The PDK used here is IHP SG13G2 with a modified .lib file: the timing, capacitance and power values were changed, while the .lef, .gds and wire RC files are unchanged. All results below are for the modified .lib, and differ from what the original PDK gives.

--- src/rtl/map_pkg.sv ---
// Shared constants and types for the scratch-memory mapping table: lane geometry,
// write-settle timing and the table writer state encoding.
package map_pkg;

  localparam int ENTRIES     = 256;
  localparam int ENTRY_W     = 8;
  localparam int LANE_W      = 32;
  localparam int LANES       = 4;
  localparam int DATA_W      = LANE_W * LANES;
  localparam int ADDR_W      = 16;
  localparam int WT_IDLE     = 2;
  localparam int SC_LINES    = ENTRIES / LANES;

  // Counters are one bit wider than the index range so the terminal count is representable.
  localparam int ENTRY_CNT_W = $clog2(ENTRIES + 1);
  localparam int LINE_CNT_W  = $clog2(SC_LINES + 1);
  localparam int WAIT_W      = $clog2(WT_IDLE + 1);
  localparam int LANE_SEL_W  = $clog2(LANES);

  typedef enum logic [1:0] {
    ST_IDLE       = 2'd0,
    ST_COLLECT    = 2'd1,
    ST_WRITE_IDLE = 2'd2,
    ST_DONE       = 2'd3
  } wr_state_e;

  function automatic logic [LANE_W-1:0] lane_word(input logic [ENTRY_W-1:0] v);
    return {{(LANE_W - ENTRY_W){1'b0}}, v};
  endfunction

endpackage

--- src/rtl/sc_lane_packer.sv ---
// Four-lane line buffer: loads one entry into the selected 32-bit lane and exposes the
// line with the incoming entry already merged, so the last lane can be written directly.
module sc_lane_packer
  import map_pkg::*;
(
  input  logic                  clk,
  input  logic                  reset,
  input  logic                  clr,
  input  logic                  load,
  input  logic [LANE_SEL_W-1:0] lane_sel,
  input  logic [ENTRY_W-1:0]    din,
  output logic [DATA_W-1:0]     line_merged
);

  genvar gi;
  generate
    for (gi = 0; gi < LANES; gi++) begin : g_lane
      localparam logic [LANE_SEL_W-1:0] LANE_ID = LANE_SEL_W'(gi);

      logic [LANE_W-1:0] lane_q;
      logic [LANE_W-1:0] lane_d;
      logic              hit;

      assign hit = load && (lane_sel == LANE_ID);

      // Clear wins over load: the lane-3 accept both completes and empties the line.
      always_comb begin
        lane_d = lane_q;
        if (clr) begin
          lane_d = '0;
        end else if (hit) begin
          lane_d = lane_word(din);
        end
      end

      always_ff @(posedge clk) begin
        if (reset) begin
          lane_q <= '0;
        end else begin
          lane_q <= lane_d;
        end
      end

      assign line_merged[gi*LANE_W +: LANE_W] = hit ? lane_word(din) : lane_q;
    end
  endgenerate

endmodule

--- src/rtl/sc_map_table_writer.sv ---
// Collects 256 mapped values, packs them four per line and writes scratch lines 0..63,
// then pulses div_sc_mem_wt_done to release the mapping controller.
module sc_map_table_writer
  import map_pkg::*;
(
  input  logic               clk,
  input  logic               reset,
  input  logic               start,
  input  logic               in_valid,
  input  logic [ENTRY_W-1:0] in_data,
  output logic               in_ready,
  output logic [DATA_W-1:0]  sc_mem_wt_data,
  output logic [ADDR_W-1:0]  sc_mem_wt_addr,
  output logic               sc_mem_wt_en,
  output logic               div_sc_mem_wt_done,
  output logic               busy
);

  wr_state_e               state_q, state_d;
  logic [ENTRY_CNT_W-1:0]  entry_cnt_q, entry_cnt_d;
  logic [LINE_CNT_W-1:0]   line_cnt_q, line_cnt_d;
  logic [WAIT_W-1:0]       wait_cnt_q, wait_cnt_d;
  logic [DATA_W-1:0]       wt_data_q, wt_data_d;
  logic [ADDR_W-1:0]       wt_addr_q, wt_addr_d;
  logic                    wt_en_q, wt_en_d;
  logic                    done_q, done_d;
  logic                    busy_q, busy_d;

  logic                    accept;
  logic                    last_lane;
  logic                    pk_clr;
  logic [DATA_W-1:0]       pk_line;

  assign in_ready  = (state_q == ST_COLLECT);
  assign accept    = in_valid && in_ready;
  assign last_lane = (entry_cnt_q[LANE_SEL_W-1:0] == LANE_SEL_W'(LANES - 1));

  sc_lane_packer u_packer (
    .clk         (clk),
    .reset       (reset),
    .clr         (pk_clr),
    .load        (accept),
    .lane_sel    (entry_cnt_q[LANE_SEL_W-1:0]),
    .din         (in_data),
    .line_merged (pk_line)
  );

  always_comb begin
    state_d     = state_q;
    entry_cnt_d = entry_cnt_q;
    line_cnt_d  = line_cnt_q;
    wait_cnt_d  = wait_cnt_q;
    wt_data_d   = wt_data_q;
    wt_addr_d   = wt_addr_q;
    wt_en_d     = 1'b0;
    done_d      = 1'b0;
    busy_d      = busy_q;
    pk_clr      = 1'b0;

    case (state_q)
      ST_IDLE: begin
        if (start) begin
          state_d     = ST_COLLECT;
          busy_d      = 1'b1;
          entry_cnt_d = '0;
          line_cnt_d  = '0;
          wait_cnt_d  = '0;
          pk_clr      = 1'b1;
        end
      end

      ST_COLLECT: begin
        if (accept) begin
          entry_cnt_d = entry_cnt_q + 1'b1;
          if (last_lane) begin
            wt_data_d  = pk_line;
            wt_addr_d  = {{(ADDR_W - LINE_CNT_W){1'b0}}, line_cnt_q};
            wt_en_d    = 1'b1;
            line_cnt_d = line_cnt_q + 1'b1;
            wait_cnt_d = '0;
            pk_clr     = 1'b1;
            state_d    = ST_WRITE_IDLE;
          end
        end
      end

      // Write cycle plus WT_IDLE settle cycles; address and data hold throughout.
      ST_WRITE_IDLE: begin
        if (wait_cnt_q == WAIT_W'(WT_IDLE)) begin
          if (line_cnt_q == LINE_CNT_W'(SC_LINES)) begin
            state_d = ST_DONE;
            done_d  = 1'b1;
          end else begin
            state_d = ST_COLLECT;
          end
        end else begin
          wait_cnt_d = wait_cnt_q + 1'b1;
        end
      end

      ST_DONE: begin
        state_d = ST_IDLE;
        busy_d  = 1'b0;
      end

      default: begin
        state_d = ST_IDLE;
        busy_d  = 1'b0;
      end
    endcase
  end

  always_ff @(posedge clk) begin
    if (reset) begin
      state_q     <= ST_IDLE;
      entry_cnt_q <= '0;
      line_cnt_q  <= '0;
      wait_cnt_q  <= '0;
      wt_data_q   <= '0;
      wt_addr_q   <= '0;
      wt_en_q     <= 1'b0;
      done_q      <= 1'b0;
      busy_q      <= 1'b0;
    end else begin
      state_q     <= state_d;
      entry_cnt_q <= entry_cnt_d;
      line_cnt_q  <= line_cnt_d;
      wait_cnt_q  <= wait_cnt_d;
      wt_data_q   <= wt_data_d;
      wt_addr_q   <= wt_addr_d;
      wt_en_q     <= wt_en_d;
      done_q      <= done_d;
      busy_q      <= busy_d;
    end
  end

  assign sc_mem_wt_data     = wt_data_q;
  assign sc_mem_wt_addr     = wt_addr_q;
  assign sc_mem_wt_en       = wt_en_q;
  assign div_sc_mem_wt_done = done_q;
  assign busy               = busy_q;

endmodule

--- config.mk ---
export PLATFORM = ihp-sg13g2
export DESIGN_NAME = sc_map_table_writer
export DESIGN_NICKNAME = d
export VERILOG_FILES = /design/src/rtl/map_pkg.sv /design/src/rtl/sc_lane_packer.sv /design/src/rtl/sc_map_table_writer.sv
export SDC_FILE = /design/constraint.sdc
export NUM_CORES = 1
export LEC_CHECK = 0
export BUFFER_PORTS_ARGS = -buffer_cell sg13g2_buf_2
export CAP_MARGIN = 10
export CORE_MARGIN = 22
export CORE_UTILIZATION = 45
export CTS_CLUSTER_SIZE = 7
export DETAILED_ROUTE_END_ITERATION = 8
export GPL_TIMING_DRIVEN = 1
export LIB_FILES = /design/modified/sg13g2_stdcell_typ_1p20V_25C.lib
export MAX_ROUTING_LAYER = Metal4
export PLACE_DENSITY = 0.68
export RECOVER_POWER = 50
export SYNTH_ARGS = -nofsm -noshare
export SYNTH_HDL_FRONTEND = slang
export SYNTH_SLANG_ARGS = --single-unit
--- constraint.sdc ---
create_clock -name clk -period 0.9 [get_ports clk]
set_clock_uncertainty 0.05 [all_clocks]
set_input_delay 0.18 -clock clk [delete_from_list [all_inputs] [get_ports clk]]
set_output_delay 0.18 -clock clk [all_outputs]
set_load 0.01 [all_outputs]
--- ihp-sg13g2_excerpts/config.mk ---
# From ihp-sg13g2/config.mk (excerpt)
# A value set with ?= is a default, which the design's own settings replace.
export DONT_USE_CELLS += \
sg13g2_lgcp_1 \
sg13g2_sighold \
sg13g2_slgcp_1 \
sg13g2_dfrbp_2
export CORE_MARGIN ?= 17.5
export PLACE_DENSITY ?= 0.65
export MIN_ROUTING_LAYER    ?= Metal2
export MAX_ROUTING_LAYER    ?= Metal5
--- ihp-sg13g2_excerpts/tech.lef ---
# From ihp-sg13g2/lef/sg13g2_tech.lef (excerpt)
LAYER Metal2
  TYPE ROUTING ;
  DIRECTION VERTICAL ;
  PITCH 0.48 ;
  WIDTH 0.20 ;
END Metal2
LAYER Metal3
  TYPE ROUTING ;
  DIRECTION HORIZONTAL ;
  PITCH 0.42 ;
  WIDTH 0.20 ;
END Metal3
LAYER Metal4
  TYPE ROUTING ;
  DIRECTION VERTICAL ;
  PITCH 0.48 ;
  WIDTH 0.20 ;
END Metal4
LAYER Metal5
  TYPE ROUTING ;
  DIRECTION HORIZONTAL ;
  PITCH 0.42 ;
  WIDTH 0.20 ;
END Metal5
# From ihp-sg13g2/lef/sg13g2_stdcell.lef (excerpt)
SITE CoreSite
  CLASS CORE ;
  SIZE 0.48 BY 3.78 ;
END CoreSite
--- ihp-sg13g2_excerpts/setRC.tcl ---
# From ihp-sg13g2/setRC.tcl (excerpt)
# Resistance in kohm and capacitance in pF, per um of wire. Final timing uses extracted values instead.
set_layer_rc -layer Metal2 -resistance 2.53519E-03 -capacitance 1.69121E-04
set_layer_rc -layer Metal3 -resistance 1.54329E-03 -capacitance 1.82832E-04
set_layer_rc -layer Metal4 -resistance 6.31424E-04 -capacitance 1.66454E-04
set_layer_rc -layer Metal5 -resistance 6.84051E-04 -capacitance 8.57431E-05
set_wire_rc -signal -resistance 2.07259E-03 -capacitance 1.73072E-04
set_wire_rc -clock -resistance 2.48603E-03 -capacitance 1.44812E-04
--- ihp-sg13g2_excerpts/modified/cells.lib ---
/* modified .lib (not the original values) */
/* An excerpt, not the whole library; the values are the modified ones that the flow read. Cells:
   for some kinds of gate, the type with the most total area after synthesis of the first run. It
   also covers part of the worst setup path after layout of the first run. Some of that path's arcs
   have their delay table, with only the index points near the path's slews and loads. Further
   tables are examples, with their first few index points only. Everything else is left out. */
/* /design/modified/sg13g2_stdcell_typ_1p20V_25C.lib (modified) */
library (sg13g2_stdcell_typ_1p20V_25C) {
  delay_model : table_lookup;
  capacitive_load_unit (1,pf);
  leakage_power_unit : "1pW";
  time_unit : "1ns";
  voltage_unit : "1V";
  input_threshold_pct_fall : 50;
  input_threshold_pct_rise : 50;
  nom_voltage : 1.2;
  output_threshold_pct_fall : 50;
  output_threshold_pct_rise : 50;
  slew_lower_threshold_pct_fall : 20;
  slew_lower_threshold_pct_rise : 20;
  slew_upper_threshold_pct_fall : 80;
  slew_upper_threshold_pct_rise : 80;
  power_lut_template (POWER_7x7ds1) {
    variable_1 : input_transition_time;
    variable_2 : total_output_net_capacitance;
  }
  lu_table_template (TIMING_DELAY_7x7ds1) {
    variable_1 : input_net_transition;
    variable_2 : total_output_net_capacitance;
  }
  power_lut_template (passive_POWER_7x1ds1) {
    variable_1 : input_transition_time;
  }
  cell (sg13g2_a21oi_1) {
    area : 9.072;
    cell_leakage_power : 88.1473;
    pin (Y) {
      direction : "output";
      function : "!((A1*A2)+B1)";
      max_capacitance : 0.3;
      timing () {
        related_pin : "A2";
        timing_sense : negative_unate;
        timing_type : combinational;
        cell_fall (TIMING_DELAY_7x7ds1) {
          index_1 ("0.0186, 0.0966, 0.174");
          index_2 ("0.001, 0.0234, 0.039");
          values ( \
            "0.0384792, 0.121654, 0.177983", \
            "0.0638222, 0.154513, 0.211309", \
            "0.0804812, 0.182972, 0.242055" \
          );
        }
      }
      internal_power () {
        related_pin : "B1";
        rise_power (POWER_7x7ds1) {
          index_1 ("0.0186, 0.0966");
          index_2 ("0.001, 0.0234, 0.039");
          values ( \
            "0.0020284, 0.00243311, 0.00239577", \
            "0.00197463, 0.00220801, 0.00225145" \
          );
        }
      }
    }
    pin (A1) {
      direction : "input";
      capacitance : 0.00268239;
      rise_capacitance : 0.00265747;
      fall_capacitance : 0.00270731;
    }
    pin (A2) {
      direction : "input";
      capacitance : 0.00271405;
      rise_capacitance : 0.00275528;
      fall_capacitance : 0.00267281;
    }
    pin (B1) {
      direction : "input";
      capacitance : 0.00256168;
      rise_capacitance : 0.00262443;
      fall_capacitance : 0.00249893;
    }
  }
  cell (sg13g2_and2_1) {
    area : 9.072;
    cell_leakage_power : 97.7031;
    pin (X) {
      direction : "output";
      function : "(A*B)";
      max_capacitance : 0.3;
      timing () {
        related_pin : "A";
        timing_sense : positive_unate;
        timing_type : combinational;
        cell_rise (TIMING_DELAY_7x7ds1) {
          index_1 ("0.0186, 0.0966");
          index_2 ("0.001, 0.0234, 0.039");
          values ( \
            "0.0411044, 0.0837508, 0.110847", \
            "0.0610621, 0.104312, 0.131361" \
          );
        }
      }
    }
    pin (A) {
      direction : "input";
      capacitance : 0.00185607;
      rise_capacitance : 0.00185739;
      fall_capacitance : 0.00185474;
    }
    pin (B) {
      direction : "input";
      capacitance : 0.00185137;
      rise_capacitance : 0.00189033;
      fall_capacitance : 0.0018124;
    }
  }
  cell (sg13g2_buf_1) {
    area : 7.2576;
    cell_leakage_power : 109.214;
    pin (X) {
      direction : "output";
      function : "A";
      max_capacitance : 0.3;
      timing () {
        related_pin : "A";
        timing_sense : positive_unate;
        timing_type : combinational;
        cell_fall (TIMING_DELAY_7x7ds1) {
          index_1 ("0.0966, 0.174, 0.3294");
          index_2 ("0.001, 0.0234, 0.039");
          values ( \
            "0.0829169, 0.137872, 0.171772", \
            "0.102258, 0.15856, 0.192566", \
            "0.128743, 0.188751, 0.222665" \
          );
        }
      }
    }
    pin (A) {
      direction : "input";
      capacitance : 0.00212759;
      rise_capacitance : 0.00215517;
      fall_capacitance : 0.00210001;
    }
  }
  cell (sg13g2_buf_16) {
    area : 45.36;
    pin (X) {
      direction : "output";
      function : "A";
      max_capacitance : 4.8;
      timing () {
        related_pin : "A";
        timing_sense : positive_unate;
        timing_type : combinational;
        cell_fall (TIMING_DELAY_7x7ds1) {
          index_1 ("0.0186, 0.0966, 0.174, 0.3294");
          index_2 ("0.001, 0.3744");
          values ( \
            "0.0612292, 0.125673", \
            "0.0971523, 0.162851", \
            "0.121004, 0.188683", \
            "0.155503, 0.227878" \
          );
        }
      }
    }
    pin (A) {
      direction : "input";
      capacitance : 0.0160269;
      rise_capacitance : 0.0162957;
      fall_capacitance : 0.0157582;
    }
  }
  cell (sg13g2_dfrbpq_1) {
    area : 48.9888;
    cell_leakage_power : 362.466;
    pin (Q) {
      direction : "output";
      function : "IQ";
      max_capacitance : 0.3;
    }
    pin (CLK) {
      direction : "input";
      capacitance : 0.00279738;
      rise_capacitance : 0.00299904;
      fall_capacitance : 0.0025621;
      internal_power () {
        rise_power (passive_POWER_7x1ds1) {
          index_1 ("0.0186, 0.0966, 0.174");
          values ( \
            "0.0140294, 0.0135388, 0.0135724" \
          );
        }
      }
    }
    pin (D) {
      direction : "input";
      capacitance : 0.00143382;
      rise_capacitance : 0.00142363;
      fall_capacitance : 0.00144402;
    }
    pin (RESET_B) {
      direction : "input";
      capacitance : 0.00513753;
      rise_capacitance : 0.00514756;
      fall_capacitance : 0.00512916;
    }
    ff (IQ,IQN) {
      clear : "RESET_B'";
      clocked_on : "CLK";
      next_state : "D";
    }
  }
  cell (sg13g2_dfrbpq_2) {
    area : 50.8032;
    pin (Q) {
      direction : "output";
      function : "IQ";
      max_capacitance : 0.6;
      timing () {
        related_pin : "CLK";
        timing_sense : non_unate;
        timing_type : rising_edge;
        cell_rise (TIMING_DELAY_7x7ds1) {
          index_1 ("0.0186, 0.0966, 0.174");
          index_2 ("0.001, 0.0468, 0.078");
          values ( \
            "0.11891, 0.169864, 0.200791", \
            "0.14557, 0.196517, 0.227421", \
            "0.163808, 0.214744, 0.245618" \
          );
        }
      }
    }
    pin (CLK) {
      direction : "input";
      capacitance : 0.00280685;
      rise_capacitance : 0.00300886;
      fall_capacitance : 0.00257117;
    }
    pin (D) {
      direction : "input";
      capacitance : 0.00143751;
      rise_capacitance : 0.00142746;
      fall_capacitance : 0.00144757;
    }
    pin (RESET_B) {
      direction : "input";
      capacitance : 0.00518203;
      rise_capacitance : 0.00519249;
      fall_capacitance : 0.00517331;
    }
    ff (IQ,IQN) {
      clear : "RESET_B'";
      clocked_on : "CLK";
      next_state : "D";
    }
  }
  cell (sg13g2_inv_1) {
    area : 5.4432;
    cell_leakage_power : 63.0032;
    pin (Y) {
      direction : "output";
      function : "!(A)";
      max_capacitance : 0.3;
      timing () {
        related_pin : "A";
        timing_sense : negative_unate;
        timing_type : combinational;
        cell_rise (TIMING_DELAY_7x7ds1) {
          index_1 ("0.0186, 0.0966");
          index_2 ("0.001, 0.0234");
          values ( \
            "0.0127501, 0.0526361", \
            "0.0246967, 0.078975" \
          );
        }
      }
    }
    pin (A) {
      direction : "input";
      capacitance : 0.00255203;
      rise_capacitance : 0.00259809;
      fall_capacitance : 0.00250598;
    }
  }
  cell (sg13g2_mux2_1) {
    area : 18.144;
    cell_leakage_power : 384.289;
    pin (X) {
      direction : "output";
      function : "(!S*A0)+(S*A1)";
      max_capacitance : 0.3;
      timing () {
        related_pin : "A0";
        timing_sense : positive_unate;
        timing_type : combinational;
        cell_rise (TIMING_DELAY_7x7ds1) {
          index_1 ("0.0186, 0.0966");
          index_2 ("0.001, 0.0234");
          values ( \
            "0.0606548, 0.114873", \
            "0.08792, 0.142394" \
          );
        }
      }
    }
    pin (A0) {
      direction : "input";
      capacitance : 0.00233566;
      rise_capacitance : 0.00237133;
      fall_capacitance : 0.00229999;
    }
    pin (A1) {
      direction : "input";
      capacitance : 0.00242307;
      rise_capacitance : 0.0024586;
      fall_capacitance : 0.00238755;
    }
    pin (S) {
      direction : "input";
      capacitance : 0.00424226;
      rise_capacitance : 0.00428114;
      fall_capacitance : 0.00420339;
    }
  }
  cell (sg13g2_nand2_1) {
    area : 7.2576;
    cell_leakage_power : 95.0574;
    pin (Y) {
      direction : "output";
      function : "!(A*B)";
      max_capacitance : 0.3;
      timing () {
        related_pin : "B";
        timing_sense : negative_unate;
        timing_type : combinational;
        cell_rise (TIMING_DELAY_7x7ds1) {
          index_1 ("0.0186, 0.0966");
          index_2 ("0.001, 0.0234, 0.039");
          values ( \
            "0.016417, 0.0559469, 0.0827923", \
            "0.0323867, 0.0827533, 0.110368" \
          );
        }
      }
      internal_power () {
        related_pin : "B";
        rise_power (POWER_7x7ds1) {
          index_1 ("0.0186, 0.0966");
          index_2 ("0.001, 0.0234");
          values ( \
            "0.00189897, 0.0020426", \
            "0.00175046, 0.00191008" \
          );
        }
      }
    }
    pin (A) {
      direction : "input";
      capacitance : 0.00199129;
      rise_capacitance : 0.00202007;
      fall_capacitance : 0.00196251;
    }
    pin (B) {
      direction : "input";
      capacitance : 0.0020549;
      rise_capacitance : 0.00213626;
      fall_capacitance : 0.00197354;
    }
  }
  cell (sg13g2_nor4_1) {
    area : 10.8864;
    cell_leakage_power : 144.655;
    pin (Y) {
      direction : "output";
      function : "!(A+B+C+D)";
      max_capacitance : 0.3;
      timing () {
        related_pin : "A";
        timing_sense : negative_unate;
        timing_type : combinational;
        cell_rise (TIMING_DELAY_7x7ds1) {
          index_1 ("0.0186, 0.0966");
          index_2 ("0.001, 0.0234");
          values ( \
            "0.108918, 0.359646", \
            "0.132691, 0.384153" \
          );
        }
      }
    }
    pin (A) {
      direction : "input";
      capacitance : 0.00289715;
      rise_capacitance : 0.00286383;
      fall_capacitance : 0.00293046;
    }
    pin (B) {
      direction : "input";
      capacitance : 0.00291291;
      rise_capacitance : 0.00290405;
      fall_capacitance : 0.00292176;
    }
    pin (C) {
      direction : "input";
      capacitance : 0.00288316;
      rise_capacitance : 0.00289658;
      fall_capacitance : 0.00286973;
    }
    pin (D) {
      direction : "input";
      capacitance : 0.00274761;
      rise_capacitance : 0.00283673;
      fall_capacitance : 0.00265851;
    }
  }
  cell (sg13g2_o21ai_1) {
    area : 9.072;
    cell_leakage_power : 131.706;
    pin (Y) {
      direction : "output";
      function : "!((A1+A2)*B1)";
      max_capacitance : 0.3;
      timing () {
        related_pin : "A1";
        timing_sense : negative_unate;
        timing_type : combinational;
        cell_rise (TIMING_DELAY_7x7ds1) {
          index_1 ("0.0186, 0.0966, 0.174");
          index_2 ("0.001, 0.0234, 0.039");
          values ( \
            "0.0441154, 0.147594, 0.218449", \
            "0.0629299, 0.168981, 0.240024", \
            "0.0751634, 0.187285, 0.258587" \
          );
        }
      }
    }
    pin (A1) {
      direction : "input";
      capacitance : 0.00313554;
      rise_capacitance : 0.00322169;
      fall_capacitance : 0.0030494;
    }
    pin (A2) {
      direction : "input";
      capacitance : 0.00310676;
      rise_capacitance : 0.00328061;
      fall_capacitance : 0.0029329;
    }
    pin (B1) {
      direction : "input";
      capacitance : 0.00298496;
      rise_capacitance : 0.00306865;
      fall_capacitance : 0.00290127;
    }
  }
  cell (sg13g2_or2_1) {
    area : 9.072;
    cell_leakage_power : 172.343;
    pin (X) {
      direction : "output";
      function : "(A+B)";
      max_capacitance : 0.3;
    }
    pin (A) {
      direction : "input";
      capacitance : 0.00227125;
      rise_capacitance : 0.00226256;
      fall_capacitance : 0.00227993;
    }
    pin (B) {
      direction : "input";
      capacitance : 0.00211335;
      rise_capacitance : 0.00216104;
      fall_capacitance : 0.00206565;
    }
  }
  cell (sg13g2_or2_2) {
    area : 10.8864;
    pin (X) {
      direction : "output";
      function : "(A+B)";
      max_capacitance : 0.6;
      timing () {
        related_pin : "A";
        timing_sense : positive_unate;
        timing_type : combinational;
        cell_fall (TIMING_DELAY_7x7ds1) {
          index_1 ("0.0186, 0.0966");
          index_2 ("0.078, 0.1296, 0.216");
          values ( \
            "0.160893, 0.201061, 0.26684", \
            "0.182325, 0.222459, 0.288149" \
          );
        }
      }
    }
    pin (A) {
      direction : "input";
      capacitance : 0.0022596;
      rise_capacitance : 0.00224882;
      fall_capacitance : 0.00227039;
    }
    pin (B) {
      direction : "input";
      capacitance : 0.00210094;
      rise_capacitance : 0.00214915;
      fall_capacitance : 0.00205272;
    }
  }
  cell (sg13g2_tiehi) {
    area : 7.2576;
    cell_leakage_power : 51.6788;
    pin (L_HI) {
      direction : "output";
      function : "1";
    }
  }
}
The following results are with the modified .lib, not the original.
Yosys cells after proc, flatten, opt, wreduce, memory -nomap -nowiden
Index checks and enable logic that the tools add are counted.
Cells by class
  bitwise gates (word level): 3
  mux-type cells: 29
  equality and inequality tests: 13
  reductions and logical operators: 19
  add/sub/neg operators: 3
Operators with widths (number)
  two-way mux 32 bit: 4
  two-way mux 7 bit: 3
  two-way mux 2 bit: 9
  two-way mux 9 bit: 2
  case mux 9 bit (2 select lines): 1
  case mux 7 bit (2 select lines): 1
  equality test 2 bit (second input constant): 5
  adder 9 x 1 -> 9 bit (second input constant): 1
  case mux 2 bit (4 select lines): 1
  AND reduction 4 bit: 2
  adder 7 x 1 -> 7 bit (second input constant): 1
  equality test 7 bit (second input constant): 1
  inequality test 2 bit (second input constant): 3
  case mux 2 bit (3 select lines): 1
  AND reduction 3 bit: 2
  logical AND 1 bit: 5
  two-way mux 1 bit: 5
  AND reduction 5 bit: 1
  equality test 2 x 1 -> 1 bit (second input constant): 2
  zero test 2 bit: 2
  inequality test 2 x 1 -> 1 bit (second input constant): 2
  case mux 1 bit (2 select lines): 2
  nonzero test 2 bit: 2
  OR reduction 2 bit: 2
  5 further kinds: 7
Word-level totals
  logic and storage cells: 80
  register bits after elaboration: 286
  bits of input ports: 12

Depth between registers and ports, before layout
Gate-level depths: netlist of the first run.
  word-level depth: 5
  mapped depth: 9
  depth with buffers taken out: 5

Cells and area by module
From an unflattened synthesis of the first run, not the netlist that was laid out.
Second synthesis, totals
  cell total of the unflattened synthesis: 1147
  area, all modules: 22498.4 um^2
By module, submodules not included
  sc_map_table_writer: times used 1, cells an instance 702, area an instance 12958.3 um^2
  sc_lane_packer: times used 1, cells an instance 445, area an instance 9540.1 um^2

Worst setup path after synthesis of the first run
OpenSTA, ideal clock, no wires.
  path kind: flip-flop to flip-flop
  start point: reg entry_cnt_q[0]
  end point: reg u_packer.g_lane[0].lane_q[0]
  slack: 0.041 ns
  library setup time: 0.085 ns
  arrival time: 0.724 ns
  required time: 0.765 ns
  stages on the path, launching flop included: 10
  cell sequence: dfrbpq_1 > buf_8 > nand4_1 > buf_2 > a21o_1 > buf_2 > nand2_1 > buf_2 > buf_2 > a21oi_1
On the way
  longest elaborated chain between the ends: 5
  elaborated cells on any way between the ends: 8
  those cells by class: 1 x eq/ne; 4 x mux; 3 x reduce/logical
RTL lines
  from (decl): RTL line sc_map_table_writer.sv:20  | logic [ENTRY_CNT_W-1:0] entry_cnt_q, entry_cnt_d;
  from (signal assigned): RTL line sc_map_table_writer.sv:126  | entry_cnt_q <= entry_cnt_d;
  equality test 2 bit: RTL line sc_map_table_writer.sv:36  | assign last_lane = (entry_cnt_q[LANE_SEL_W-1:0] == LANE_SEL_W'(LANES - 1));
  two-way mux 1 bit: RTL line sc_map_table_writer.sv:75  | if (last_lane) begin
  two-way mux 1 bit: RTL line sc_map_table_writer.sv:73  | if (accept) begin
  case mux 1 bit (2 select lines): RTL line sc_map_table_writer.sv:60  | case (state_q)
  OR reduction 2 bit (no source line)
  to (signal assigned): RTL line sc_lane_packer.sv:40  | lane_q <= lane_d;
  to (decl): RTL line sc_lane_packer.sv:20  | logic [LANE_W-1:0] lane_q;
Parallel ways exist; a longest one is shown, timed or not.
A chain may end at the register's enable or synchronous reset.

Worst setup path after layout of the first run
  start point: reg state_q[0]
  end point: reg wt_data_q[28] (netlist: sc_mem_wt_data[28])
On the way
  longest elaborated chain between the ends: 4
  elaborated cells on any way between the ends: 5
  those cells by class: 1 x eq/ne; 1 x mux; 3 x reduce/logical
RTL lines
  from (decl): RTL line sc_map_table_writer.sv:19  | wr_state_e state_q, state_d;
  from (signal assigned): RTL line sc_map_table_writer.sv:125  | state_q <= state_d;
  equality test 2 x 1 -> 1 bit *: RTL line sc_map_table_writer.sv:34, sc_map_table_writer.sv:60
  logical AND 1 bit: RTL line sc_map_table_writer.sv:35  | assign accept = in_valid && in_ready;
  logical AND 1 bit
  two-way mux 32 bit
  to (signal assigned): RTL line sc_map_table_writer.sv:129  | wt_data_q <= wt_data_d;
  to (decl): RTL line sc_map_table_writer.sv:23  | logic [DATA_W-1:0] wt_data_q, wt_data_d;
Every way passes the cells marked *; elsewhere a longest branch is shown, timed or not.

Cells and area after synthesis of the first run, for the excerpt's cell types
Instances and area
  dfrbpq_1: number 247, area of all instances 12100.2 um^2
  nand2_1: number 202, area of all instances 1466.0 um^2
  a21oi_1: number 125, area of all instances 1134.0 um^2
  and2_1: number 97, area of all instances 880.0 um^2
  buf_1: number 45, area of all instances 326.6 um^2
  o21ai_1: number 32, area of all instances 290.3 um^2
  nor4_1: number 26, area of all instances 283.0 um^2
  inv_1: number 9, area of all instances 49.0 um^2
  mux2_1: number 1, area of all instances 18.1 um^2
  or2_1: number 2, area of all instances 18.1 um^2
  tiehi: number 1, area of all instances 7.3 um^2
  other types (20): number 135, area of all instances 1418.8 um^2
  total: number 922, area of all instances 17991.6 um^2

Worst setup path after layout of the first run, arc by arc
With extracted wires. A load is pins plus wire; the timer also models wire resistance, so a delay can differ from the table's value at that load.
Start of the path
  path kind: flip-flop to flip-flop
  clock arrival at the launching flip-flop: 0.2804 ns
Arcs
  dfrbpq_2: pins CLK -> Q, transitions rise -> rise, input wire delay 0.0000 ns, input transition 0.0230 ns, fanout 5, load capacitance 0.0243 pF, arc delay 0.1461 ns
  nand3_1: pins A -> Y, transitions rise -> fall, input wire delay 0.0004 ns, input transition 0.0434 ns, fanout 4, load capacitance 0.0186 pF, arc delay 0.1002 ns
  buf_1: pins A -> X, transitions fall -> fall, input wire delay 0.0002 ns, input transition 0.1067 ns, fanout 1, load capacitance 0.0032 pF, arc delay 0.0910 ns
  or2_2: pins A -> X, transitions fall -> fall, input wire delay 0.0000 ns, input transition 0.0227 ns, fanout 6, load capacitance 0.0912 pF, arc delay 0.1710 ns
  buf_16: pins A -> X, transitions fall -> fall, input wire delay 0.0023 ns, input transition 0.1078 ns, fanout 8, load capacitance 0.1287 pF, arc delay 0.1204 ns
  buf_16: pins A -> X, transitions fall -> fall, input wire delay 0.0056 ns, input transition 0.0420 ns, fanout 3, load capacitance 0.0159 pF, arc delay 0.0746 ns
  nand2_1: pins B -> Y, transitions fall -> rise, input wire delay 0.0002 ns, input transition 0.0192 ns, fanout 1, load capacitance 0.0085 pF, arc delay 0.0298 ns
  a21oi_1: pins A2 -> Y, transitions rise -> fall, input wire delay 0.0001 ns, input transition 0.0284 ns, fanout 1, load capacitance 0.0018 pF, arc delay 0.0447 ns
At the end point
  arrival time: 1.0669 ns
  required time: 1.0443 ns
  slack: -0.0226 ns

The following results are with the modified .lib, not the original.
==> reports/metrics.yaml, run 1 <==
run_status:
  status: "complete, but fails checks"
  violations: "setup timing"
critical_path:
  worstSetupPathType: "reg2reg"
  critPathLaunchType: "flop"
  required_ps: 1040
  slowest_stage: "or2_2"
  slowest_delay_ps: 170
  cp.arrival_ps: 1070
  path_cells: "nand3_1, buf_1, or2_2, buf_16, buf_16, nand2_1, a21oi_1"
  cpLargestDelayFamily: "simple AND/OR/NAND/NOR gates"
  crit_top_cell: "buf_16"
  cp_num_buf_inv: 3
  crit_fanout: 8
  cp-end-kind: "flop"
cells_and_area:
  filler_cell_count: 1851
  final_util: 0.664
  nets: 1459
  final_cell_mix: "tiehi, dfrbpq_1, buf_1, nand2_1, and2_1"
  drive_above_1_share: 0.272
  area_growth_pct: 44.9
  diodes: 0
  finalNonFillerCells: 1450
  seq_area_um2: 12100
  multiInputGateArea_um2: 6000
  layout_commonest_cell: "tiehi"
detailed_routing:
  drc_errors: 0
  vias: 7254
  via_per_inst: 5.00
  wl_per_cell_um: 23.7
  drt_iter0_markers: 264
  ant_nets: 0
  drt-total-wl_mm: 34.3
  wl_metal3_mm: 14.4
  wl_metal2_mm: 19.7
  wl_metal4_um: 304
  dr.pass1.iters: 4
power_and_ir_drop:
  power_density_nw_per_um2: 1230
  p_int_uw: 28200
  max-vdd-ir-drop_uv: 27300
  clkPwrFrac: 0.382
  leakagePower_uw: 0.911
  power.share.sequential: 0.594
  switching_share: 0.116
  power.switching_uw: 3710
  p_comb_frac: 0.024
timing:
  min_period_ps: 923
  drv_fanout: 0
  tns_ps: -212
  fin_ws_ps: -22.6
  fin_crit_sh: 1.03
  slew_headroom: 0.915
  setup_viol: 36
  maxClockFrequency_mhz: 1080
  rsz0062_at_grt: "yes"
  worstMarginPinSlew_ps: 212
  final-hold-violation-count: 0
  finalMaxSlewViolations: 0
synthesis:
  yosysSeqAreaShare: 0.673
  syn_inst: 922
  synth-seq-cells: 247
  syn_area_um2: 18000
  yosys_warnings: 1
  synth.distinct_cells: 31
  syn_avg_cell_area_um2: 19.5
  synth_flop_cell: "dfrbpq_1"
place:
  placed_cells: 1377
  gp_congestion: 0.667
  dpl.hpwl_mm: 25.1
  io_buffers: 150
flow_run:
  maxCapViolCount: 0
hold_path:
  hp-class: "in2reg"
grt:
  gr-total-overflow: 0
  antenna_found_initial: 0
  track_usage: 0.101
  grt_pass1_wl_mm: 51.1
  grt_pass1_vias: 7777
  grt_start_max_net_pins: 9
floorplanning:
  io_pins: 160
  die_x_um: 244
  die_h_um: 244
  num_rows: 52
  num_tap_cells: 0
  die_area_um2: 59500
  fp.coreArea_um2: 39200
  start_util: 0.458
clock_tree:
  cts_tree: "built"
  htreeDepth: 3
  path_clk_slew_ps: 20
  cts.sinks: 247
  cts_buffers: 45
  cts_root_buf: "buf_8"
  insertion_delay_ps: 280
  clock_path_buffers: 3
-- per-layer routing --
| layer | track usage | vias up | share of wire |
|---|---|---|---|
| Metal1 | - | 4021 | - |
| Metal2 | 0.183 | 3190 | 0.57 |
| Metal3 | 0.116 | 43 | 0.42 |
| Metal4 | 0.000667 | 0 | 0.0089 |
| Metal5 | - | - | 0 |
-- power by group through the flow --
stage | clock network [µW] | logic [µW] | registers (µW)
2_1_floorplan | 0 | 394 | 19100
4_1_cts | 12400 | 663 | 19000
5_1_grt | 12800 | 847 | 19000
3_3_place_gp | 0 | 605 | 19100
6_report | 12200 | 768 | 19000
3_5_place_dp | 0 | 609 | 19100
-- timing repair --
| action | in CTS | in global routing |
|---|---|---|
| hold buffers | 8 | 1 |
| pin swaps | 3 | 135 |
| resized for setup | 19 | 272 |
| endpoints found under the hold margin | 17 | 1 |
| setup endpoints to repair | 39 | 165 |
| setup buffers | 9 | 8 |
| cloned | 0 | 0 |
-- cells in the mapped netlist (2+ instances only) --
cell type / count / area (µm²)
nor3_1: 7 / 63.5
buf_8: 9 / 212
nor2b_1: 3 / 27.2
or2_1: 2 / 18.1
nor4_1: 26 / 283
nand4_1: 4 / 43.5
nor2_1: 33 / 240
and2_1: 97 / 880
o21ai_1: 32 / 290
and3_1: 2 / 25.4
nand3_1: 3 / 27.2
nand2_1: 202 / 1470
nand2b_1: 31 / 281
dfrbpq_1: 247 / 12100
buf_4: 5 / 72.6
nor3_2: 5 / 81.6
buf_1: 45 / 327
a21oi_1: 125 / 1130
buf_2: 23 / 209
a21o_1: 2 / 25.4
inv_1: 9 / 49.0
-- sequential cells by signal, indices dropped and copies added (netlist names) --
name / count
busy: 1
div_sc_mem_wt_done: 1
entry_cnt_q: 2
line_cnt_q: 7
sc_mem_wt_addr: 7
sc_mem_wt_data: 128
sc_mem_wt_en: 1
state_q: 2
u_packer.g_lane.lane_q: 96
wait_cnt_q: 2
-- path summary, 6_finish.rpt --
check	startpoint	to	slack, ps	cells after the start
worst max-delay path	state_q[0]	sc_mem_wt_data[28]	-20	7
worst min-delay path	reset	u_packer.g_lane[2].lane_q[31]	70	3
worst max register to register	state_q[0]	sc_mem_wt_data[28]	-20	7
worst min register to register	u_packer.g_lane[2].lane_q[20]	u_packer.g_lane[2].lane_q[20]	130	1
-- worst min-delay path, stage by stage --
cell	delay (ps)
buf_2	90
nor3_2	60
and2_1	50
-- kinds of logic (layout without fill, tap and decap cells) --
group	Yosys count	in the layout	synth area share
buf+inv	91	365	0.0483
mux	1	1	0.00101
flops	247	247	0.673
simple gates	419	419	0.195
other cells	2	256	0.000807
compound gates	162	162	0.0828
-- per-stage QoR --
stage	power [µW]	setup WS [ps]	hold slack [ps]	cell area (µm²)
2_1_floorplan	19500	41.0	118	19800
3_3_place_gp	19700	-76.7	124	22000
3_5_place_dp	19700	-254	125	22000
4_1_cts	32000	-14.4	0.320	24400
5_1_grt	32600	-74.1	51.4	26100
6_report	31900	-22.6	66.8	26100
-- final cells by class --
class	instances	area share
clock buffers	50	0.0795
inverters	9	0.00209
multi-input cells	582	0.230
flip-flops and latches	247	0.464
tie cells	256	0.0713
repair buffers	306	0.153
Note: power is estimated with default switching activity, not from simulation.
==> run 2, diff against run 1 <==
--- a/config.mk
+++ b/config.mk
@@ -7,7 +7,7 @@
 export LEC_CHECK = 0
 export BUFFER_PORTS_ARGS = -buffer_cell sg13g2_buf_2
 export CAP_MARGIN = 10
-export CORE_MARGIN = 22
+export CORE_MARGIN = 20
 export CORE_UTILIZATION = 45
 export CTS_CLUSTER_SIZE = 7
 export DETAILED_ROUTE_END_ITERATION = 8
==> constraint.sdc (replaced) <==
create_clock -name clk -period 0.9 [get_ports clk]
set_clock_uncertainty 0.05 [all_clocks]
set_input_delay 0.045 -clock clk [delete_from_list [all_inputs] [get_ports clk]]
set_output_delay 0.045 -clock clk [all_outputs]
set_load 0.01 [all_outputs]
The following results are with the modified .lib, not the original.
==> run 2 against run 1 <==
Net effect: the run still ends with setup timing unresolved; final area fell by 4.0%; hold slack got worse by 5.6 ps; clock-buffer cell count did not move; combinational power fell by 4.7%; die area fell by 3.3%; setup slack improved by 20 ps; core utilization fell by 2.6 points; routed wire length fell by 3.3%.
==> reports/metrics.yaml, run 2 (synthesized netlist as in run 1, its figures left out) <==
clock_tree:
  insertion_delay_ps: 280  # about the same
  clock_path_buffers: 3  # unchanged
  path_clk_slew_ps: 20  # about the same
  htreeDepth: 3  # unchanged
  cts_tree: "built"
  cts_root_buf: "buf_8"
  cts_buffers: 45  # unchanged
  cts.sinks: 247  # unchanged
timing:
  rsz0062_at_grt: "yes"
  final-hold-violation-count: 0  # unchanged
  drv_fanout: 0  # unchanged
  fin_ws_ps: -3.03  # +19.6 ps
  worstMarginPinSlew_ps: 223  # +10.7 ps
  min_period_ps: 903  # -19.6 ps
  finalMaxSlewViolations: 0  # unchanged
  maxClockFrequency_mhz: 1110  # +2.2%
  fin_crit_sh: 1.00  # -0.0218
  setup_viol: 7  # -81%
  slew_headroom: 0.911  # -0.00429
grt:
  grt_pass1_wl_mm: 51.2  # about the same
  antenna_found_initial: 0  # unchanged
  track_usage: 0.103  # +0.00198
  grt_pass1_vias: 7832  # +0.71%
  grt_start_max_net_pins: 9  # unchanged
  gr-total-overflow: 0  # unchanged
power_and_ir_drop:
  clkPwrFrac: 0.383  # about the same
  p_comb_frac: 0.023  # about the same
  max-vdd-ir-drop_uv: 28400  # +4.1%
  power.share.sequential: 0.595  # about the same
  switching_share: 0.115  # -0.000724
  power_uw: 31900  # -0.16%
  leakagePower_uw: 0.938  # +3.1%
  p_int_uw: 28200  # about the same
  power_density_nw_per_um2: 1270  # +4.0%
  power.switching_uw: 3680  # -0.78%
floorplanning:
  die_h_um: 240  # -1.6%
  fp.coreArea_um2: 39200  # unchanged
  num_tap_cells: 0  # unchanged
  num_rows: 52  # unchanged
  start_util: 0.458  # unchanged
  die_area_um2: 57600  # -3.3%
  die_x_um: 240  # -1.6%
  io_pins: 160  # unchanged
detailed_routing:
  dr.pass1.iters: 4  # unchanged
  drt-total-wl_mm: 33.2  # -3.3%
  via_per_inst: 4.97  # -0.62%
  drc_errors: 0  # unchanged
  drt_iter0_markers: 281  # +6.4%
  ant_nets: 0  # unchanged
  wl_per_cell_um: 22.9  # -3.1%
  vias: 7199  # -0.76%
cells_and_area:
  layout_commonest_cell: "tiehi"
  area_growth_pct: 39.1
  seq_area_um2: 12100  # unchanged
  multiInputGateArea_um2: 5450  # -9.1%
  diodes: 0  # unchanged
  drive_above_1_share: 0.183  # -0.0887
  design_area_um2: 25000  # -4.0%
  finalNonFillerCells: 1448  # -0.14%
  filler_cell_count: 1967  # +6.3%
  nets: 1457  # -0.14%
  largest_reg_flops: 128  # unchanged
  final_cell_mix: "tiehi, dfrbpq_1, nand2_1, buf_1, and2_1"
  final_util: 0.638  # -0.0263
run_status:
  status: "complete, but fails checks"
  violations: "setup timing"
place:
  gp_congestion: 0.670  # +0.48%
  place_area_um2: 21500  # -2.4%
  post-place-ws_ps: -163  # +91.8 ps
  io_buffers: 150  # unchanged
  placed_cells: 1364  # -0.94%
  dpl.hpwl_mm: 24.6  # -1.9%
critical_path:
  worstSetupPathType: "in2reg"
  required_ps: 1050  # about the same
  slowest_stage: "dlygate4sd3_1"
  cp-end-kind: "flop"
  crit_top_cell: "buf_2"
  cp.arrival_ps: 1050  # -20 ps
  path_cells: "buf_2, dlygate4sd3_1, nand2_2, nor4_2, buf_2, nor3_2, buf_8, buf_1, and2_1"
  slowest_delay_ps: 380  # +210 ps
  critPathLaunchType: "input port"
  crit_fanout: 6  # -2
flow_run:
  maxCapViolCount: 0  # unchanged
hold_path:
  hp-class: "in2reg"
run 2: cell count changes in the layout (fill, tap and decap cells not counted), moves of 6 or more:
cell           change
a21oi_1           +45
a21oi_2           -45
buf_16            -15
buf_4              -6
dlygate4sd3_1      +8
nand2_1           +69
nand2_2           -69
run 2: per-stage QoR:
stage,hold slack (ps),TNS (ps)
final,61.2,-7.37
after floorplan,57.4,0
after detailed placement,124,-4920
after CTS,-25.5,-151
after global placement,124,-1030
after global routing,48.2,-6110
run 2: repair_timing:
item	in CTS	in global routing
hold buffers	14	3
pin swaps	6	22
setup buffers	11	11
endpoints found under the setup margin	139	215
gates resized for setup	39	140
endpoints found under the hold margin	41	6
run 2: worst max-delay path, delay by kind of cell:
family        cells  cell delay (ps)
simple gates      4              260
buf+inv           5              730
run 2: final cells by class:
type	count	share of cell area
Clock buffer	50	0.0828
Sequential cell	247	0.484
Multi-Input combinational cell	582	0.218
Tie cell	256	0.0742
Inverter	9	0.00203
Timing Repair Buffer	304	0.140
run 2: path summary, 6_finish.rpt:
| check | from | to | slack, ps | depth (start not counted) |
|---|---|---|---|---|
| hold / removal | reset | u_packer.g_lane[2].lane_q[7] | 60 | 5 |
| setup / recovery | in_valid | u_packer.g_lane[0].lane_q[19] | -3 | 9 |
| setup reg to reg | state_q[0] | line_cnt_q[3] | 10 | 7 |
| hold reg to reg | u_packer.g_lane[2].lane_q[23] | u_packer.g_lane[2].lane_q[23] | 130 | 1 |
run 2: power groups by stage:
stage	clock network (µW)	logic [µW]	registers, µW
2_1_floorplan	0	394	19100
3_3_place_gp	0	497	19100
3_5_place_dp	0	502	19100
4_1_cts	12300	589	19000
5_1_grt	12700	810	19000
6_report	12200	732	19000
run 2: layer usage:
metal   track usage  vias up  wire length [µm]
Metal5            -        -                 0
Metal4            0        0               338
Metal3        0.118       47             13900
Metal2        0.187     3137             19000
Metal1            -     4015                 -
==> run 3, diff against run 2 <==
--- a/config.mk
+++ b/config.mk
@@ -16,6 +16,7 @@
 export MAX_ROUTING_LAYER = Metal4
 export PLACE_DENSITY = 0.68
 export RECOVER_POWER = 50
+export REMOVE_ABC_BUFFERS = 1
 export SYNTH_ARGS = -nofsm -noshare
 export SYNTH_HDL_FRONTEND = slang
 export SYNTH_SLANG_ARGS = --single-unit
The following results are with the modified .lib, not the original.
==> run 3 against run 2 <==
Net effect: the flow now finishes without violations; via count decreased by 0.78%; cell count fell by 1.3%; core utilization shrank 1.2 points; critical path depth shrank 2; global-route usage is essentially flat; sequential share of layout area increased by 0.93 points; final area shrank 1.9%; sequential power is essentially flat; critical path type is now reg2reg; largest cell class unchanged.
==> reports/metrics.yaml, run 3 (synthesized netlist as in run 1, its figures left out) <==
run_status:
  status: "finished clean"
power_and_ir_drop:
  leakagePower_uw: 0.965  # +2.8%
  max-vdd-ir-drop_uv: 35800  # +26%
  power_density_nw_per_um2: 1300  # +2.0%
place:
  dpl.hpwl_mm: 25.0  # +1.4%
  io_buffers: 150  # unchanged
  placed_cells: 1359  # -0.37%
  gp_congestion: 0.665  # -0.82%
  post-place-ws_ps: -44.3  # +118 ps
  place_area_um2: 21800  # +1.3%
floorplanning:
  die_x_um: 240  # unchanged
  start_util: 0.458  # unchanged
  die_h_um: 240  # unchanged
  num_rows: 52  # unchanged
  num_tap_cells: 0  # unchanged
  die_area_um2: 57600  # unchanged
  fp.coreArea_um2: 39200  # unchanged
  io_pins: 160  # unchanged
clock_tree:
  cts_buffers: 45  # unchanged
  cts_tree: "built"
  clock_path_buffers: 3  # unchanged
  cts.sinks: 247  # unchanged
  htreeDepth: 3  # unchanged
  cts_root_buf: "buf_8"
  insertion_delay_ps: 280  # about the same
  path_clk_slew_ps: 20  # about the same
detailed_routing:
  drt-total-wl_mm: 32.7  # -1.7%
  ant_nets: 0  # unchanged
  dr.pass1.iters: 4  # unchanged
  drt_iter0_markers: 276  # -1.8%
  wl_per_cell_um: 22.9  # -0.36%
  via_per_inst: 5.00  # +0.54%
  drc_errors: 0  # unchanged
  vias: 7143  # -0.78%
cells_and_area:
  finalNonFillerCells: 1429  # -1.3%
  final_cell_mix: "tiehi, dfrbpq_1, nand2_1, buf_1, a21oi_1"
  layout_commonest_cell: "tiehi"
  largest_reg_flops: 128  # unchanged
  drive_above_1_share: 0.146  # -0.0368
  nets: 1438  # -1.3%
  diodes: 0  # unchanged
  area_growth_pct: 36.5
  design_area_um2: 24600  # -1.9%
critical_path:
  required_ps: 1050  # about the same
  worstSetupPathType: "reg2reg"
  crit_fanout: 7  # +1
  path_cells: "nand2b_2, nor2_2, buf_8, buf_8, nor2_2, buf_2, and2_1"
  critPathLaunchType: "flop"
  slowest_delay_ps: 150  # -230 ps
  cp-end-kind: "flop"
  slowest_stage: "dfrbpq_2"
  cp.arrival_ps: 1040  # about the same
timing:
  worst_hold_slack_ps: 29.3  # -31.8 ps
  fin_ws_ps: 5.72  # +8.75 ps
  worstMarginPinSlew_ps: 196  # -26.5 ps
  setup_viol: 0  # -7
  rsz0062_at_grt: "yes"
  fin_crit_sh: 0.994  # -0.00972
  drv_fanout: 0  # unchanged
  min_period_ps: 894  # -8.75 ps
  finalMaxSlewViolations: 0  # unchanged
  tns_ps: 0  # +7.37 ps
  maxClockFrequency_mhz: 1120  # +0.98%
  slew_headroom: 0.922  # +0.0106
  final-hold-violation-count: 0  # unchanged
flow_run:
  maxCapViolCount: 0  # unchanged
grt:
  grt_pass1_wl_mm: 51.1  # -0.20%
  track_usage: 0.103  # -0.000414
  grt_pass1_vias: 7749  # -1.1%
  grt_start_max_net_pins: 9  # unchanged
  gr-total-overflow: 0  # unchanged
  antenna_found_initial: 0  # unchanged
hold_path:
  hp-class: "in2reg"
run 3: path summary, 6_finish.rpt:
check / start / to / slack (ps) / cells past startpoint
min reg2reg: u_packer.g_lane[2].lane_q[10] / u_packer.g_lane[2].lane_q[10] / 130 / 1
max reg2reg: state_q[1] / sc_mem_wt_data[125] / 6 / 7
min: reset / sc_mem_wt_data[123] / 30 / 4
max: state_q[1] / sc_mem_wt_data[125] / 6 / 7
run 3: critical path, delay by kind of cell, from the launching register on:
kind / cells / cell delay, ps
buffers and inverters: 3 / 300
DFF: 1 / 150
and+or+nand+nor: 4 / 320
run 3: timing repair:
action,CTS,global route
gates cloned,0,0
hold endpoints to repair,41,4
setup buffers,1,8
hold buffers,10,1
endpoints found under the setup margin,65,201
gates resized for setup,7,89
pin swaps,1,40
run 3: metal layers:
| metal | GRT usage | routed length (µm) | share of wire |
|---|---|---|---|
| Metal2 | 0.179 | 17700 | 0.54 |
| Metal5 | - | 0 | 0 |
| Metal3 | 0.123 | 14800 | 0.45 |
| Metal4 | 0 | 214 | 0.0066 |
run 3: through the flow:
stage          power, µW  utilization
3_3_place_gp       19700        0.555
3_5_place_dp       19700        0.555
6_report           31900        0.626
5_1_grt            32500        0.626
2_1_floorplan      19300            -
4_1_cts            31900        0.613
run 3: power breakdown:
group	total (µW)	switching (µW)	internal [µW]
clock network	12200	3300	8930
registers	19000	12.1	18900
logic	706	392	314
run 3: layout make-up:
class / count / area [µm²]
flip-flops and latches: 247 / 12100
repair buffers: 285 / 3260
clock buffers: 50 / 2070
inverters: 9 / 50.8
multi-input cells: 582 / 5210
tie cells: 256 / 1860
fillers: 1962 / 14700
